[config.mk]
export PLATFORM = asap7
export DESIGN_NAME = ex_stage
export DESIGN_NICKNAME = d
export VERILOG_FILES = /design/src/rtl/ex_stage.sv
export SDC_FILE = /design/constraint.sdc
export NUM_CORES = 1
export LEC_CHECK = 0
export BUFFER_PORTS_ARGS = -buffer_cell BUFx3_ASAP7_75t_R
export CORE_AREA = 2 2 30.2 30.4
export CORNER = TC
export CTS_BUF_LIST = BUFx4_ASAP7_75t_R BUFx8_ASAP7_75t_R
export DETAILED_ROUTE_END_ITERATION = 10
export DIE_AREA = 0 0 32.2 32.4
export GPL_TIMING_DRIVEN = 0
export PLACE_DENSITY = 0.7
export SYNTH_ARGS = -nofsm -noshare
export SYNTH_HDL_FRONTEND = slang
export SYNTH_SLANG_ARGS = --single-unit
[constraint.sdc]
# times in ps, capacitances in fF
create_clock -name reloj -period 830 [get_ports reloj]
set_input_delay 41.5 -clock reloj [delete_from_list [all_inputs] [get_ports reloj]]
set_output_delay 41.5 -clock reloj [all_outputs]
set_load 5 [all_outputs]
[src/rtl/ex_stage.sv]
// Execute stage: ALU, destination select and EX/MEM register.
// MUL runs as an iterative shift-add over 32/MUL_RADIX_BITS cycles and stalls the front end meanwhile.
module ex_stage #(
    parameter int unsigned MUL_RADIX_BITS = 1
) (
    input  logic        reloj,
    input  logic        resetEX,
    input  logic [2:0]  ALU_FUN,
    input  logic        SEL_ALU,
    input  logic        SEL_REG,
    input  logic [2:0]  ctrl_MEM_exe,
    input  logic [1:0]  ctrl_WB_exe,
    input  logic [31:0] A,
    input  logic [31:0] DOB_exe,
    input  logic [31:0] imm_ext_exe,
    input  logic [4:0]  rt_exe,
    input  logic [4:0]  rd_exe,
    output logic [31:0] ALU_out_mem,
    output logic [31:0] DOB_mem,
    output logic [4:0]  wr_reg_mem,
    output logic        zero_mem,
    output logic [2:0]  ctrl_MEM_mem,
    output logic [1:0]  ctrl_WB_mem,
    output logic        stall_ex
);

    localparam int unsigned N_ITER = 32 / MUL_RADIX_BITS;
    localparam int unsigned CntW   = (N_ITER > 1) ? $clog2(N_ITER) : 1;
    localparam logic [CntW-1:0] CntLast = CntW'(N_ITER - 1);

    localparam logic [2:0] OpAdd = 3'b000;
    localparam logic [2:0] OpSub = 3'b001;
    localparam logic [2:0] OpAnd = 3'b010;
    localparam logic [2:0] OpOr  = 3'b011;
    localparam logic [2:0] OpSlt = 3'b100;
    localparam logic [2:0] OpNor = 3'b101;
    localparam logic [2:0] OpMul = 3'b110;
    localparam logic [2:0] OpSll = 3'b111;

    typedef enum logic [0:0] {StIdle, StMulRun} state_e;

    state_e state_q, state_d;

    logic [31:0]     mcand_q, mcand_d;
    logic [31:0]     mplier_q, mplier_d;
    logic [31:0]     acc_q, acc_d;
    logic [CntW-1:0] cnt_q, cnt_d;

    // Shadow copies of the MUL instruction's pass-through fields
    logic [31:0] sh_dob_q, sh_dob_d;
    logic [4:0]  sh_wr_q, sh_wr_d;
    logic [2:0]  sh_mem_q, sh_mem_d;
    logic [1:0]  sh_wb_q, sh_wb_d;

    logic [31:0] alu_out_q, alu_out_d;
    logic [31:0] dob_q, dob_d;
    logic [4:0]  wr_reg_q, wr_reg_d;
    logic        zero_q, zero_d;
    logic [2:0]  ctrl_mem_q, ctrl_mem_d;
    logic [1:0]  ctrl_wb_q, ctrl_wb_d;

    logic [31:0] b_op;
    logic [4:0]  dest;
    logic [31:0] alu_res;
    logic [31:0] pp;
    logic [31:0] acc_sum;
    logic        stall;

    always_comb begin
        b_op = SEL_ALU ? imm_ext_exe : DOB_exe;
        dest = SEL_REG ? rd_exe : rt_exe;
    end

    always_comb begin
        alu_res = '0;
        case (ALU_FUN)
            OpAdd:   alu_res = A + b_op;
            OpSub:   alu_res = A - b_op;
            OpAnd:   alu_res = A & b_op;
            OpOr:    alu_res = A | b_op;
            OpSlt:   alu_res = {31'd0, $signed(A) < $signed(b_op)};
            OpNor:   alu_res = ~(A | b_op);
            OpMul:   alu_res = '0;
            OpSll:   alu_res = A << b_op[4:0];
            default: alu_res = '0;
        endcase
    end

    // Partial product: multiplicand times the low MUL_RADIX_BITS multiplier bits
    always_comb begin
        pp = '0;
        for (int i = 0; i < int'(MUL_RADIX_BITS); i++) begin
            if (mplier_q[i]) begin
                pp = pp + (mcand_q << i);
            end
        end
        acc_sum = acc_q + pp;
    end

    always_comb begin
        state_d    = state_q;
        mcand_d    = mcand_q;
        mplier_d   = mplier_q;
        acc_d      = acc_q;
        cnt_d      = cnt_q;
        sh_dob_d   = sh_dob_q;
        sh_wr_d    = sh_wr_q;
        sh_mem_d   = sh_mem_q;
        sh_wb_d    = sh_wb_q;
        alu_out_d  = '0;
        dob_d      = '0;
        wr_reg_d   = '0;
        zero_d     = 1'b0;
        ctrl_mem_d = '0;
        ctrl_wb_d  = '0;
        stall      = 1'b0;

        case (state_q)
            StIdle: begin
                if (ALU_FUN == OpMul) begin
                    stall    = 1'b1;
                    mcand_d  = A;
                    mplier_d = b_op;
                    acc_d    = '0;
                    cnt_d    = '0;
                    sh_dob_d = DOB_exe;
                    sh_wr_d  = dest;
                    sh_mem_d = ctrl_MEM_exe;
                    sh_wb_d  = ctrl_WB_exe;
                    state_d  = StMulRun;
                end else begin
                    alu_out_d  = alu_res;
                    dob_d      = DOB_exe;
                    wr_reg_d   = dest;
                    zero_d     = (alu_res == 32'd0);
                    ctrl_mem_d = ctrl_MEM_exe;
                    ctrl_wb_d  = ctrl_WB_exe;
                end
            end
            StMulRun: begin
                acc_d    = acc_sum;
                mcand_d  = mcand_q << MUL_RADIX_BITS;
                mplier_d = mplier_q >> MUL_RADIX_BITS;
                cnt_d    = cnt_q + 1'b1;
                // Stall drops here so upstream advances on the product's edge
                if (cnt_q == CntLast) begin
                    alu_out_d  = acc_sum;
                    dob_d      = sh_dob_q;
                    wr_reg_d   = sh_wr_q;
                    zero_d     = (acc_sum == 32'd0);
                    ctrl_mem_d = sh_mem_q;
                    ctrl_wb_d  = sh_wb_q;
                    state_d    = StIdle;
                end else begin
                    stall = 1'b1;
                end
            end
            default: state_d = StIdle;
        endcase
    end

    always_ff @(posedge reloj) begin
        if (resetEX) begin
            state_q    <= StIdle;
            mcand_q    <= '0;
            mplier_q   <= '0;
            acc_q      <= '0;
            cnt_q      <= '0;
            sh_dob_q   <= '0;
            sh_wr_q    <= '0;
            sh_mem_q   <= '0;
            sh_wb_q    <= '0;
            alu_out_q  <= '0;
            dob_q      <= '0;
            wr_reg_q   <= '0;
            zero_q     <= 1'b0;
            ctrl_mem_q <= '0;
            ctrl_wb_q  <= '0;
        end else begin
            state_q    <= state_d;
            mcand_q    <= mcand_d;
            mplier_q   <= mplier_d;
            acc_q      <= acc_d;
            cnt_q      <= cnt_d;
            sh_dob_q   <= sh_dob_d;
            sh_wr_q    <= sh_wr_d;
            sh_mem_q   <= sh_mem_d;
            sh_wb_q    <= sh_wb_d;
            alu_out_q  <= alu_out_d;
            dob_q      <= dob_d;
            wr_reg_q   <= wr_reg_d;
            zero_q     <= zero_d;
            ctrl_mem_q <= ctrl_mem_d;
            ctrl_wb_q  <= ctrl_wb_d;
        end
    end

    assign ALU_out_mem  = alu_out_q;
    assign DOB_mem      = dob_q;
    assign wr_reg_mem   = wr_reg_q;
    assign zero_mem     = zero_q;
    assign ctrl_MEM_mem = ctrl_mem_q;
    assign ctrl_WB_mem  = ctrl_wb_q;
    assign stall_ex     = stall;

endmodule

# After elaboration in Yosys (flattened, before gate mapping)
# Index checks and enable logic that the tools add are counted.
# classes
add_sub_neg	4
mul	0
div_mod_pow	0
n_lt_le_gt_ge	1
eq_ne	9
shifts	1
muxes	33
bitwise_logic	4
reduce_logical	4
# ops
op	count
32-bit case mux with 2 select lines	5
32-bit 2-to-1 mux	9
32-bit case mux with 8 select lines	1
32-bit adder	2
32-bit logical NOT	2
32-bit bitwise AND	1
32-bit < comparator	1
32-bit inverter	1
32-bit bitwise OR	1
32-bit by 5-bit left shift with 32-bit output	1
32-bit subtractor	1
5-bit 2-to-1 mux	4
5-bit case mux with 2 select lines	2
3-bit == test, second input constant	4
3-bit by 2-bit == test with 1-bit output, second input constant	2
3-bit 2-to-1 mux	2
3-bit case mux with 2 select lines	1
5-bit by 1-bit adder with 5-bit output, second input constant	1
5-bit == test, second input constant	1
1-bit 2-to-1 mux	4
2-bit 2-to-1 mux	2
1-bit case mux with 2 select lines	2
2-bit case mux with 2 select lines	1
3-bit by 1-bit == test with 1-bit output, second input constant	1
other kinds (4)	4
# totals
ff_bits	219
latch_bits	0
mem_bits_rw	0
romBits	0
in_bits	118
output_inout_bits	76
word_cells	71
memories	0

# Logic depth before layout (Yosys ltp)
# Gate-level depths: netlist of the first run.
# logic_depth
ltp_word	7
ltp_mapped	27
ltp_nobuf	25

# Worst setup path after synthesis of the first run
# OpenSTA, ideal clock, no wires.
# synth_path
path_type	input port to flip-flop
from	input port SEL_ALU
to	register zero_q, in the netlist zero_mem
setup_ps	19.8
arrival_ps	762.0
required_ps	810.2
setup_slack_ps	48.2
path_stages	27
n_path_buf	3
path_cell_list	BUFx6f -> BUFx6f -> INVx2 -> BUFx2 -> AOI21x1 -> XNOR2x2 -> NOR2x1 -> AND5x1 -> AO21x1 -> AOI21x1 -> NAND2x1 -> AO21x1 -> MAJx2 -> MAJx2 -> INVx1 -> FAx1 -> AO21x1 -> OA21x2 -> OAI22x1 -> AO221x1 -> OA21x2 -> OR5x1 -> OR5x1 -> OR5x1 -> OR5x1 -> NOR3x1 -> AO31x2
# synth_between
elab_chain_len	7
word_cells_on_any_way	12
classes_between	2 x add/sub; 1 x order compare; 1 x shift; 4 x mux; 3 x bitwise; 1 x reduce/logical
# synth_rtl
element	line	source
start: declaration	9	input logic SEL_ALU,
32-bit 2-to-1 mux (*)	70	b_op = SEL_ALU ? imm_ext_exe : DOB_exe;
parallel branches: the longest is 2 deep, another holds 32-bit subtractor	--	
32-bit case mux with 8 select lines (*)	76	case (ALU_FUN)
32-bit logical NOT (*)	135	zero_d = (alu_res == 32'd0);
1-bit 2-to-1 mux (*)	120	if (ALU_FUN == OpMul) begin
1-bit case mux with 2 select lines (*)	118	case (state_q)
end signal: assignment	192	zero_q <= zero_d;
end: declaration	58	logic zero_q, zero_d;
# Every way passes the cells marked *.
# A chain may end at the register's enable or synchronous reset.

# Worst setup path after layout of the first run
# Ends and elaborated chain as after synthesis.

==> summary.md, run 1 <==
| Metric | Value |
|---|---|
| Status | finished, final reports clean |
| TritonCTS clock tree | built |
| CTS Root Buffer Type | BUFx8 |
| Tot Pwr | 1.08 mW |
| Hold_ws | 2.91 ps |
| Placed inst area | 337 sq um |
| Final Max Slew Viols | 0 |
| Share of layout cells above drive strength 1 | 0.490 |
| Final period util | 0.981 |
| Ratio of total power to cell area | 3080 mW/mm^2 |
| Hold crit path type | input port to flop |
| Layout area overhead | 11.2% |
| Slew @ Worst Pin | 155 ps |
| Drt drc | 0 |
| Unique masters post-synth | 42 |
| Ports | 194 |
| Vias | 27800 |
| Total clock sinks | 219 |
| Max incr delay on CP | 54 ps |
| Die area | 0.00104 sq mm |
| LEAKAGE | 306 nW |
| Critical Path RT | 902 ps |
| Final non-filler cell total | 3194 |
| Min Tclk post-route | 814 ps |
| CP most frequent cell | OR5x1 |
| Critical path endpoint category | flop |
| Ys async rst share | 0 |
| Synth top area share | 0.203 |
| Critical path's slowest cell | OR5x1 |
| Cells after DPL | roughly 3100 |
| Register area share after synthesis | 0.203 |
| Detail Placement HPWL | between 8000 and 9000 microns |
| Post-Synthesis Cells | around 2700 |
| Worst Clk Skew | 7.73 ps |
| CP arrival | between 800 and 900 ps |
| Num rows | 104 |
| Setup TNS | 0 ps |
| Grt total ovfl | 0 |
| Synth area leaders | DFFHQNx1, XNOR2x2, OA211x2 |
| Vias in the first global route | about 24000 |
| Gr usage total | 0.117 |
| Core area | 790 sq um |
| Startpoint types | input port |
| Max FO, Critical Path | 10 |
| Iter 0 DRT Violations | 719 |
| Final WS setup | 15.7 ps |
| CTS max path bufs | 3 |
| DRT Pass-1 Iters | 4 |
| IO buf count | about 170 |
| Top-count cell post-synth | AND2x2 |
| Post-route cell area | roughly 350 sq um |
| Die width | 32.2 microns |
| Synth cell count leaders | AND2x2, INVx1, BUFx2 |
| Crit path kind | input port to flop |
| MaxCap Viol Count | 0 |
| RePlAce Congestion | 0.659 |
| Syn avg cell area | 0.119 sq um |
| Largest net degree at the start of global routing | 20 |
| Synthesized area | 314 sq um |
| First-pass GRT wire length | ~15000 microns |
| Total CTS buffers | 28 |
| Util after Layout | 0.442 |
| Leading area contributor after synthesis | DFFHQNx1 |
| Worst-Skew Late Latency | 89 ps |
| Slew HR | 0.516 |
| Setup Viol. Count Final | 0 |
| Syn Nets | approximately 2800 |
| Die Y | roughly 32 microns |
| Endpoints failing hold | 0 |
| Vias per inst | about 8.7 |
| H-tree depth | 1 |
| Maximum VDD drop | between 0.001 and 0.0015 V |
| Antenna-violating nets left | 0 |
| DR WL/cell | 3.33 microns |
| RSZ-0062 raised after global routing | false |
| Fin nets | 3035 |
| Top FF cell, synth | DFFHQNx1 |
| # diodes | 0 |
| Fmax | 1.23 GHz |
| Clock Pin Slew Worst Setup and Hold Paths | 16 ps |
| Initial Util | 0.398 |
| WL final | 10600 microns |
| Place WS | -99.9 ps |
| Post-synthesis register bit count | around 220 |
| Synth warnings | 1 |
-- power by group --
group | switching (mW) | internal (mW) | total [mW]
sequential | 0.00989 | 0.339 | 0.349
clock | 0.121 | 0.172 | 0.293
combinational | 0.237 | 0.198 | 0.435
total | 0.368 | 0.709 | 1.08
-- layout make-up --
cell class	instances	area [sq um]
Sequential cell	219	63.9
Multi-Input combinational cell	1967	223
Timing Repair Buffer	234	19.6
Tap cell	261	7.61
Fill cell	4133	441
Buffer	237	17.7
Clock buffer	45	7.36
Inverter	226	9.94
Clock inverter	5	0.685
-- logic make-up after synthesis --
family | count (synthesis) | synth area share
xor+xnor | 156 | 0.0796
fa+ha+maj | 108 | 0.0460
compound gates | 872 | 0.344
buf+inv | 465 | 0.0883
simple gates | 831 | 0.239
flops | 219 | 0.203
-- sequential cells by signal (all words and copies together) (netlist names), 5 cells and up --
signal       flops
acc_q           32
cnt_q            5
sh_dob_q        32
mcand_q         32
DOB_mem         32
ALU_out_mem     32
sh_wr_q          5
wr_reg_mem       5
mplier_q        32
-- final timing paths --
path                                   from                         to  slack [ps]  cells after the start
hold / removal               ctrl_WB_exe[1]    sh_wb_q[1]$_SDFFE_PP0P_           3                      3
setup reg to reg   mplier_q[0]$_SDFFE_PP0P_        zero_mem$_SDFF_PP0_          35                     19
hold reg to reg   mplier_q[14]$_SDFFE_PP0P_  mplier_q[13]$_SDFFE_PP0P_          51                      1
setup / recovery                    SEL_ALU        zero_mem$_SDFF_PP0_          16                     27
-- layout by cell type, fill, tap and decap left out, types with 3 or more instances in the layout --
master    synthesis  routed
AND2x2          231     231
AND3x1           60      60
AND4x1           40      40
AND5x1            5       5
AO211x2          18      18
AO21x1          200     200
AO221x1          50      50
AO22x1           15      15
AO31x2           18      18
AO32x1           63      63
AO33x2            3       3
AOI211x1         81      81
AOI21x1          37      37
AOI221x1          6       6
AOI22x1           5       5
BUFx2           223     281
BUFx3            12     186
BUFx4             1       8
BUFx6f            3       3
BUFx8             0      38
DFFHQNx1        219     219
FAx1              4       4
INVx1           224     224
MAJx2           104     104
NAND2x1         152     152
NAND3x1           4       4
NOR2x1          118     118
NOR3x1            7       7
OA211x2         183     183
OA21x2           99      99
OA22x2            3       3
OA31x2            5       5
OAI21x1          38      38
OAI22x1          46      46
OR2x2            91      91
OR3x1            79      79
OR4x1            29      29
OR5x1            13      13
XNOR2x2         136     136
XOR2x2           20      20
-- critical path: cells and delay by family --
family | cells | cell delay (ps)
adder cells (fa/ha/maj) | 3 | 78
buffers and inverters | 5 | 117
XOR/XNOR | 1 | 42
AO/OA/AOI/OAI | 10 | 280
AND/OR/NAND/NOR | 8 | 313
-- per-layer routing --
layer,routed length (microns),vias to the layer above,GRT usage,part of all wire
M2,3440,15100,0.249,0.32
M7,10,-,0.00102,0.00094
M5,526,10,0.0310,0.049
M1,-,9965,-,-
M6,5,2,0,0.00047
M4,1530,375,0.0398,0.14
M3,5140,2372,0.244,0.48
-- repair_timing --
item,in CTS,in global routing
hold endpoints to repair,49,5
pin swaps,0,1
setup buffers,0,2
hold buffers,56,5
endpoints found under the setup margin,1,1
gates resized for setup,1,2
Note: power is estimated with default switching activity, not from simulation.
==> run 2: changes to the inputs <==
Settings changed: BUFFER_PORTS_ARGS -buffer_cell BUFx3_ASAP7_75t_R to not set, DONT_BUFFER_PORTS set to 1, PLACE_DENSITY 0.7 to not set, PLACE_DENSITY_LB_ADDON set to 0.2.
==> summary.md, run 2 (same netlist as run 1, synthesis figures left out) <==
| Metric | Value |
|---|---|
| Fmax | 1.21 GHz |
| Filler cell count | roughly 4000 |
| Slew @ Worst Pin | roughly 150 ps |
| CTS Root Buffer Type | BUFx8 |
| Hold_ws | 5.58 ps |
| Tot Pwr | approximately 1.0 mW |
| LEAKAGE | 289 nW |
| CTS max path bufs | 3 |
| Vias in the first global route | between 20000 and 25000 |
| Critical path's slowest cell | OR5x1 |
| Startpoint types | input port |
| Die Y | 32.4 microns |
| RePlAce Congestion | 0.645 |
| Ratio of total power to cell area | 3090 mW/mm^2 |
| Detail Placement HPWL | 9310 microns |
| Area of the multi-input gates | roughly 220 sq um |
| Num rows | 104 |
| Reg area | 63.9 sq um |
| R2r startpoint | mplier_q[0]$_SDFFE_PP0P_ |
| Crit path kind | input port to flop |
| TritonCTS clock tree | built |
| # diodes | 0 |
| Largest net degree at the start of global routing | 20 |
| First-pass GRT wire length | approximately 16000 microns |
| Reg2Reg Setup Slack | 40 ps |
| Wl on M2 | around 4000 microns |
| Drt drc | 0 |
| Fin nets | 2907 |
| Top delay family on crit path | simple AND/OR/NAND/NOR gates |
| Commonest non-fill, non-tap cell in the layout | BUFx2 |
| DRT Pass-1 Iters | 4 |
| Reg2reg end | zero_mem$_SDFF_PP0_ |
| Antenna-violating nets left | 0 |
| Total clock sinks | 219 |
| Die area | 0.00104 sq mm |
| H-tree depth | 1 |
| Ports | 194 |
| WL M3 | 5320 microns |
| Placed inst area | 322 sq um |
| Grt total ovfl | 0 |
| Min Tclk post-route | 825 ps |
| DR WL/cell | 3.71 microns |
| MaxCap Viol Count | 0 |
| Vias | 27500 |
| Endpoints failing hold | 0 |
| Layout area overhead | 7.23% |
| IO buf count | 0 |
| Iter 0 DRT Violations | 713 |
| Status | finished, final reports clean |
| Worst Clk Skew | 7.67 ps |
| Number of cells on the critical path | 27 |
| Clock Pin Slew Worst Setup and Hold Paths | 16 ps |
| Setup Viol. Count Final | 0 |
| Final Max Slew Viols | 0 |
| Crit path buffers/inverters | 5 |
| Worst setup startpoint | SEL_ALU |
| Post-route cell area | around 340 sq um |
| M4 WL | 1420 microns |
| Vias per inst | between 8 and 9 |
| CP most frequent cell | OR5x1 |
| Total CTS buffers | 28 |
| Initial Util | 0.398 |
| RSZ-0062 raised after global routing | false |
| WL final | between 10000 and 15000 microns |
| Most frequent cells in the layout | BUFx2, AND2x2, INVx1 |
| Slew HR | 0.516 |
| Gr usage total | 0.125 |
| R2R depth | 19 |
| CP arrival | 898 ps |
| Hold crit path type | input port to flop |
| Critical Path RT | 903 ps |
| Max incr delay on CP | 55 ps |
| Die width | 32.2 microns |
| Worst setup endpoint | zero_mem$_SDFF_PP0_ |
| Final period util | 0.994 |
| Core area | approximately 800 sq um |
| Share of layout cells above drive strength 1 | 0.467 |
| Max FO, Critical Path | 10 |
| Worst-Skew Late Latency | approximately 88 ps |
| Maximum VDD drop | 0.00127 V |
| Critical path endpoint category | flop |
| Final non-filler cell total | 3065 |
| Cells after DPL | 2912 |
## run 2: changes by cell type in the layout (fill, tap and decap cells not counted)
cell / previous run / this run
BUFx3: 186 / 12
BUFx2: 281 / 326
BUFx8: 38 / 33
BUFx4: 8 / 11
INVx2: 2 / 5
BUFx4f: 0 / 1
INVx4: 2 / 1
INVx6: 1 / 0
## run 2: worst min-delay path by stage
| stage | from | to | slack [ps] | cells past startpoint |
|---|---|---|---|---|
| finish | DOB_exe[10] | sh_dob_q[10]$_SDFFE_PP0P_ | 6 | 3 |
| global placement | mplier_q[7]$_SDFFE_PP0P_ | mplier_q[6]$_SDFFE_PP0P_ | 56 | 1 |
| detailed placement | mplier_q[7]$_SDFFE_PP0P_ | mplier_q[6]$_SDFFE_PP0P_ | 56 | 1 |
| floorplan | mplier_q[1]$_SDFFE_PP0P_ | mplier_q[0]$_SDFFE_PP0P_ | 55 | 1 |
| CTS | DOB_exe[10] | sh_dob_q[10]$_SDFFE_PP0P_ | 0.3 | 3 |
| global route | DOB_exe[7] | sh_dob_q[7]$_SDFFE_PP0P_ | 1 | 3 |
## run 2: per-layer routing
| layer | vias up | share of wire | track usage |
|---|---|---|---|
| M1 | 9708 | - | - |
| M2 | 15200 | 0.35 | 0.274 |
| M3 | 2265 | 0.47 | 0.252 |
| M4 | 354 | 0.12 | 0.0411 |
| M5 | 12 | 0.055 | 0.0380 |
| M6 | 4 | 0.00053 | 0.000351 |
| M7 | - | 0.00062 | 0.000751 |
## run 2: through the flow
stage               worst slack, ps   util  TNS [ps]
global route                  0.201  0.426         0
global placement              -77.9  0.407     -77.9
finish                         5.38  0.426         0
floorplan                      48.2      -         0
CTS                            6.83  0.427         0
detailed placement            -81.0  0.407     -81.0
## run 2: worst reg2reg max path, stage by stage, from the launching register on
cell and delay, ps:
DFFHQNx1 51, BUFx2 31, BUFx2 44, BUFx3 44, BUFx3 40, BUFx2 70
OR2x2 48, FAx1 44, AO32x1 44, NOR3x1 23, OR4x1 46, AO211x2 31
AO32x1 33, OA211x2 43, OR2x2 27, MAJx2 28, OA21x2 25, XOR2x2 37
AND5x1 42, AO31x2 29
## run 2: layout make-up
cell class | instances | area share
Multi-Input combinational cell | 1967 | 0.661
Sequential cell | 219 | 0.190
Buffer | 237 | 0.0527
Inverter | 226 | 0.0294
Timing Repair Buffer | 106 | 0.0229
Tap cell | 261 | 0.0226
Clock buffer | 43 | 0.0202
Clock inverter | 6 | 0.00203
## run 2: power breakdown
part,switching (mW),internal (mW)
Combinational,0.234,0.181
Sequential,0.0105,0.339
Clock,0.119,0.158
## run 2: what timing repair did
action                     in CTS  in global routing
hold endpoints to repair      108                  0
setup endpoints to repair       1                  1
pin swaps                       0                  0
gates resized for setup         0                  2
cloned                          0                  0
setup buffers                   0                  0
hold buffers                  106                  0
==> run 3: changes to the inputs <==
Settings changed: PLACE_DENSITY set to 0.61, PLACE_DENSITY_LB_ADDON 0.2 to not set.
==> summary.md, run 3 (same netlist as run 1, synthesis figures left out) <==
| Metric | Value |
|---|---|
| Vias per inst | 9.04 |
| Crit path kind | input port to flop |
| CTS max path bufs | 3 |
| Startpoint types | input port |
| M4 WL | approximately 1500 microns |
| Final period util | 0.980 |
| First-pass GRT wire length | 15400 microns |
| DRT Pass-1 Iters | 4 |
| Placed inst area | around 320 sq um |
| H-tree depth | 1 |
| Worst Clk Skew | 9.32 ps |
| Final WS setup | around 17 ps |
| Clk network pwr share | 0.261 |
| Status | finished, final reports clean |
| Final non-filler cell total | 3076 |
| Combinational Power Share | 0.401 |
| Switching Share | 0.348 |
| Layout area overhead | 7.41% |
| Worst-Skew Late Latency | 90 ps |
| Critical path endpoint category | flop |
| Initial Util | 0.398 |
| CTS Root Buffer Type | BUFx8 |
| Hold path startpoint | DOB_exe[30] |
| DR WL/cell | 3.59 microns |
| Detail Placement HPWL | between 9000 and 10000 microns |
| Setup TNS | 0 ps |
| Post-route cell area | roughly 340 sq um |
| Post-CTS sizing | 0 |
| Hold crit path type | input port to flop |
| Core area | 790 sq um |
| Int Pwr | roughly 0.67 mW |
| Filler cell count | 3894 |
| Ports | approximately 190 |
| CP arrival | slightly below 900 ps |
| Hold_ws | around 4.4 ps |
| Die area | 0.00104 sq mm |
| WL final | 11100 microns |
| Seq pwr share | 0.338 |
| MaxCap Viol Count | 0 |
| Reg2Reg Setup Slack | about 38 ps |
| Die width | 32.2 microns |
| Share of layout cells above drive strength 1 | 0.469 |
| WL M3 | 5380 microns |
| R2R depth | 19 |
| Commonest non-fill, non-tap cell in the layout | BUFx2 |
| Setup Viol. Count Final | 0 |
| R2r startpoint | mplier_q[0]$_SDFFE_PP0P_ |
| Slew HR | 0.535 |
| Fin nets | 2923 |
| RePlAce Congestion | 0.646 |
| Num rows | 104 |
| Hold endpoint | sh_dob_q[30]$_SDFFE_PP0P_ |
| Drt drc | 0 |
| Antenna-violating nets left | 0 |
| RSZ-0062 raised after global routing | false |
| Min Tclk post-route | between 800 and 900 ps |
| Clock Pin Slew Worst Setup and Hold Paths | 16 ps |
| Switching Power | 0.360 mW |
| IO buf count | 0 |
| Most frequent cells in the layout | BUFx2, AND2x2, INVx1 |
| Gr usage total | 0.122 |
| Critical Path RT | roughly 900 ps |
| TritonCTS clock tree | built |
| # diodes | 0 |
| Die Y | 32.4 microns |
| Place WS | -69.2 ps |
| Endpoints failing hold | 0 |
| Grt total ovfl | 0 |
| Vias | 27800 |
| LEAKAGE | 290 nW |
| Maximum VDD drop | 0.00121 V |
| Cells after DPL | roughly 2900 |
| Max FO, Critical Path | 18 |
| Hold depth | 3 |
| Ratio of total power to cell area | 3070 mW/mm^2 |
| Tot Pwr | 1.03 mW |
| Wl on M2 | 3670 microns |
| Fmax | between 1 and 1.5 GHz |
| Util after Layout | 0.427 |
| Slew @ Worst Pin | 149 ps |
| Vias in the first global route | about 24000 |
| Reg2reg end | zero_mem$_SDFF_PP0_ |
| Final Max Slew Viols | 0 |
| Total clock sinks | roughly 220 |
| Iter 0 DRT Violations | approximately 760 |
| Largest net degree at the start of global routing | 20 |
| Total CTS buffers | 28 |
| Postcts setup bufs | 0 |
[run 3: changes by cell type in the layout (fill, tap and decap cells not counted), moves of 2 or more]
cell,before,now
BUFx4,11,5
INVx2,5,3
BUFx2,326,343
BUFx8,33,35
[run 3: final cells by class]
type	instances	area [sq um]	area share
Buffer	236	17.6	0.0522
Clock buffer	39	6.53	0.0194
Clock inverter	5	0.379	0.00112
Inverter	226	9.91	0.0294
Multi-Input combinational cell	1967	223	0.660
Sequential cell	219	63.9	0.189
Tap cell	261	7.61	0.0226
Timing Repair Buffer	123	8.97	0.0266
[run 3: worst max-delay path: stages]
cell	delay, ps
BUFx6f	20
BUFx6f	26
INVx2	43
AO21x1	43
BUFx2	40
XOR2x2	39
NOR2x1	20
AND5x1	44
AO21x1	24
AOI21x1	16
NAND2x1	22
AO21x1	27
MAJx2	26
MAJx2	25
INVx1	17
FAx1	27
AO21x1	25
OA21x2	23
OAI22x1	11
AO221x1	33
OA21x2	24
OR5x1	48
OR5x1	52
OR5x1	53
OR5x1	53
NOR3x1	20
AO31x2	25
[run 3: repair_timing]
item,4_1_cts,5_1_grt
hold endpoints to repair,108,0
hold buffers,123,0
endpoints found under the setup margin,1,1
[run 3: worst max path at each step]
stage,start,to,slack [ps],cells past startpoint
2_1_floorplan,SEL_ALU,zero_mem$_SDFF_PP0_,48,27
3_3_place_gp,SEL_ALU,zero_mem$_SDFF_PP0_,-72,27
3_5_place_dp,SEL_ALU,zero_mem$_SDFF_PP0_,-69,27
4_1_cts,mplier_q[0]$_SDFFE_PP0P_,zero_mem$_SDFF_PP0_,14,20
5_1_grt,SEL_ALU,zero_mem$_SDFF_PP0_,0.8,27
6_report,SEL_ALU,zero_mem$_SDFF_PP0_,17,27
[run 3: layer usage]
metal	share of wire	track usage
M2	0.33	0.258
M3	0.49	0.257
M4	0.13	0.0416
M5	0.048	0.0316
M6	0.00081	0
M7	0	0
[run 3: power groups by stage]
stage                     sequential (mW)  clock, mW  combinational (mW)
after detailed placement            0.359          0               0.397
final                               0.350      0.270               0.415
after global placement              0.359          0               0.395
after global routing                0.350      0.281               0.426
after CTS                           0.350      0.270               0.409
after floorplan                     0.357          0               0.337
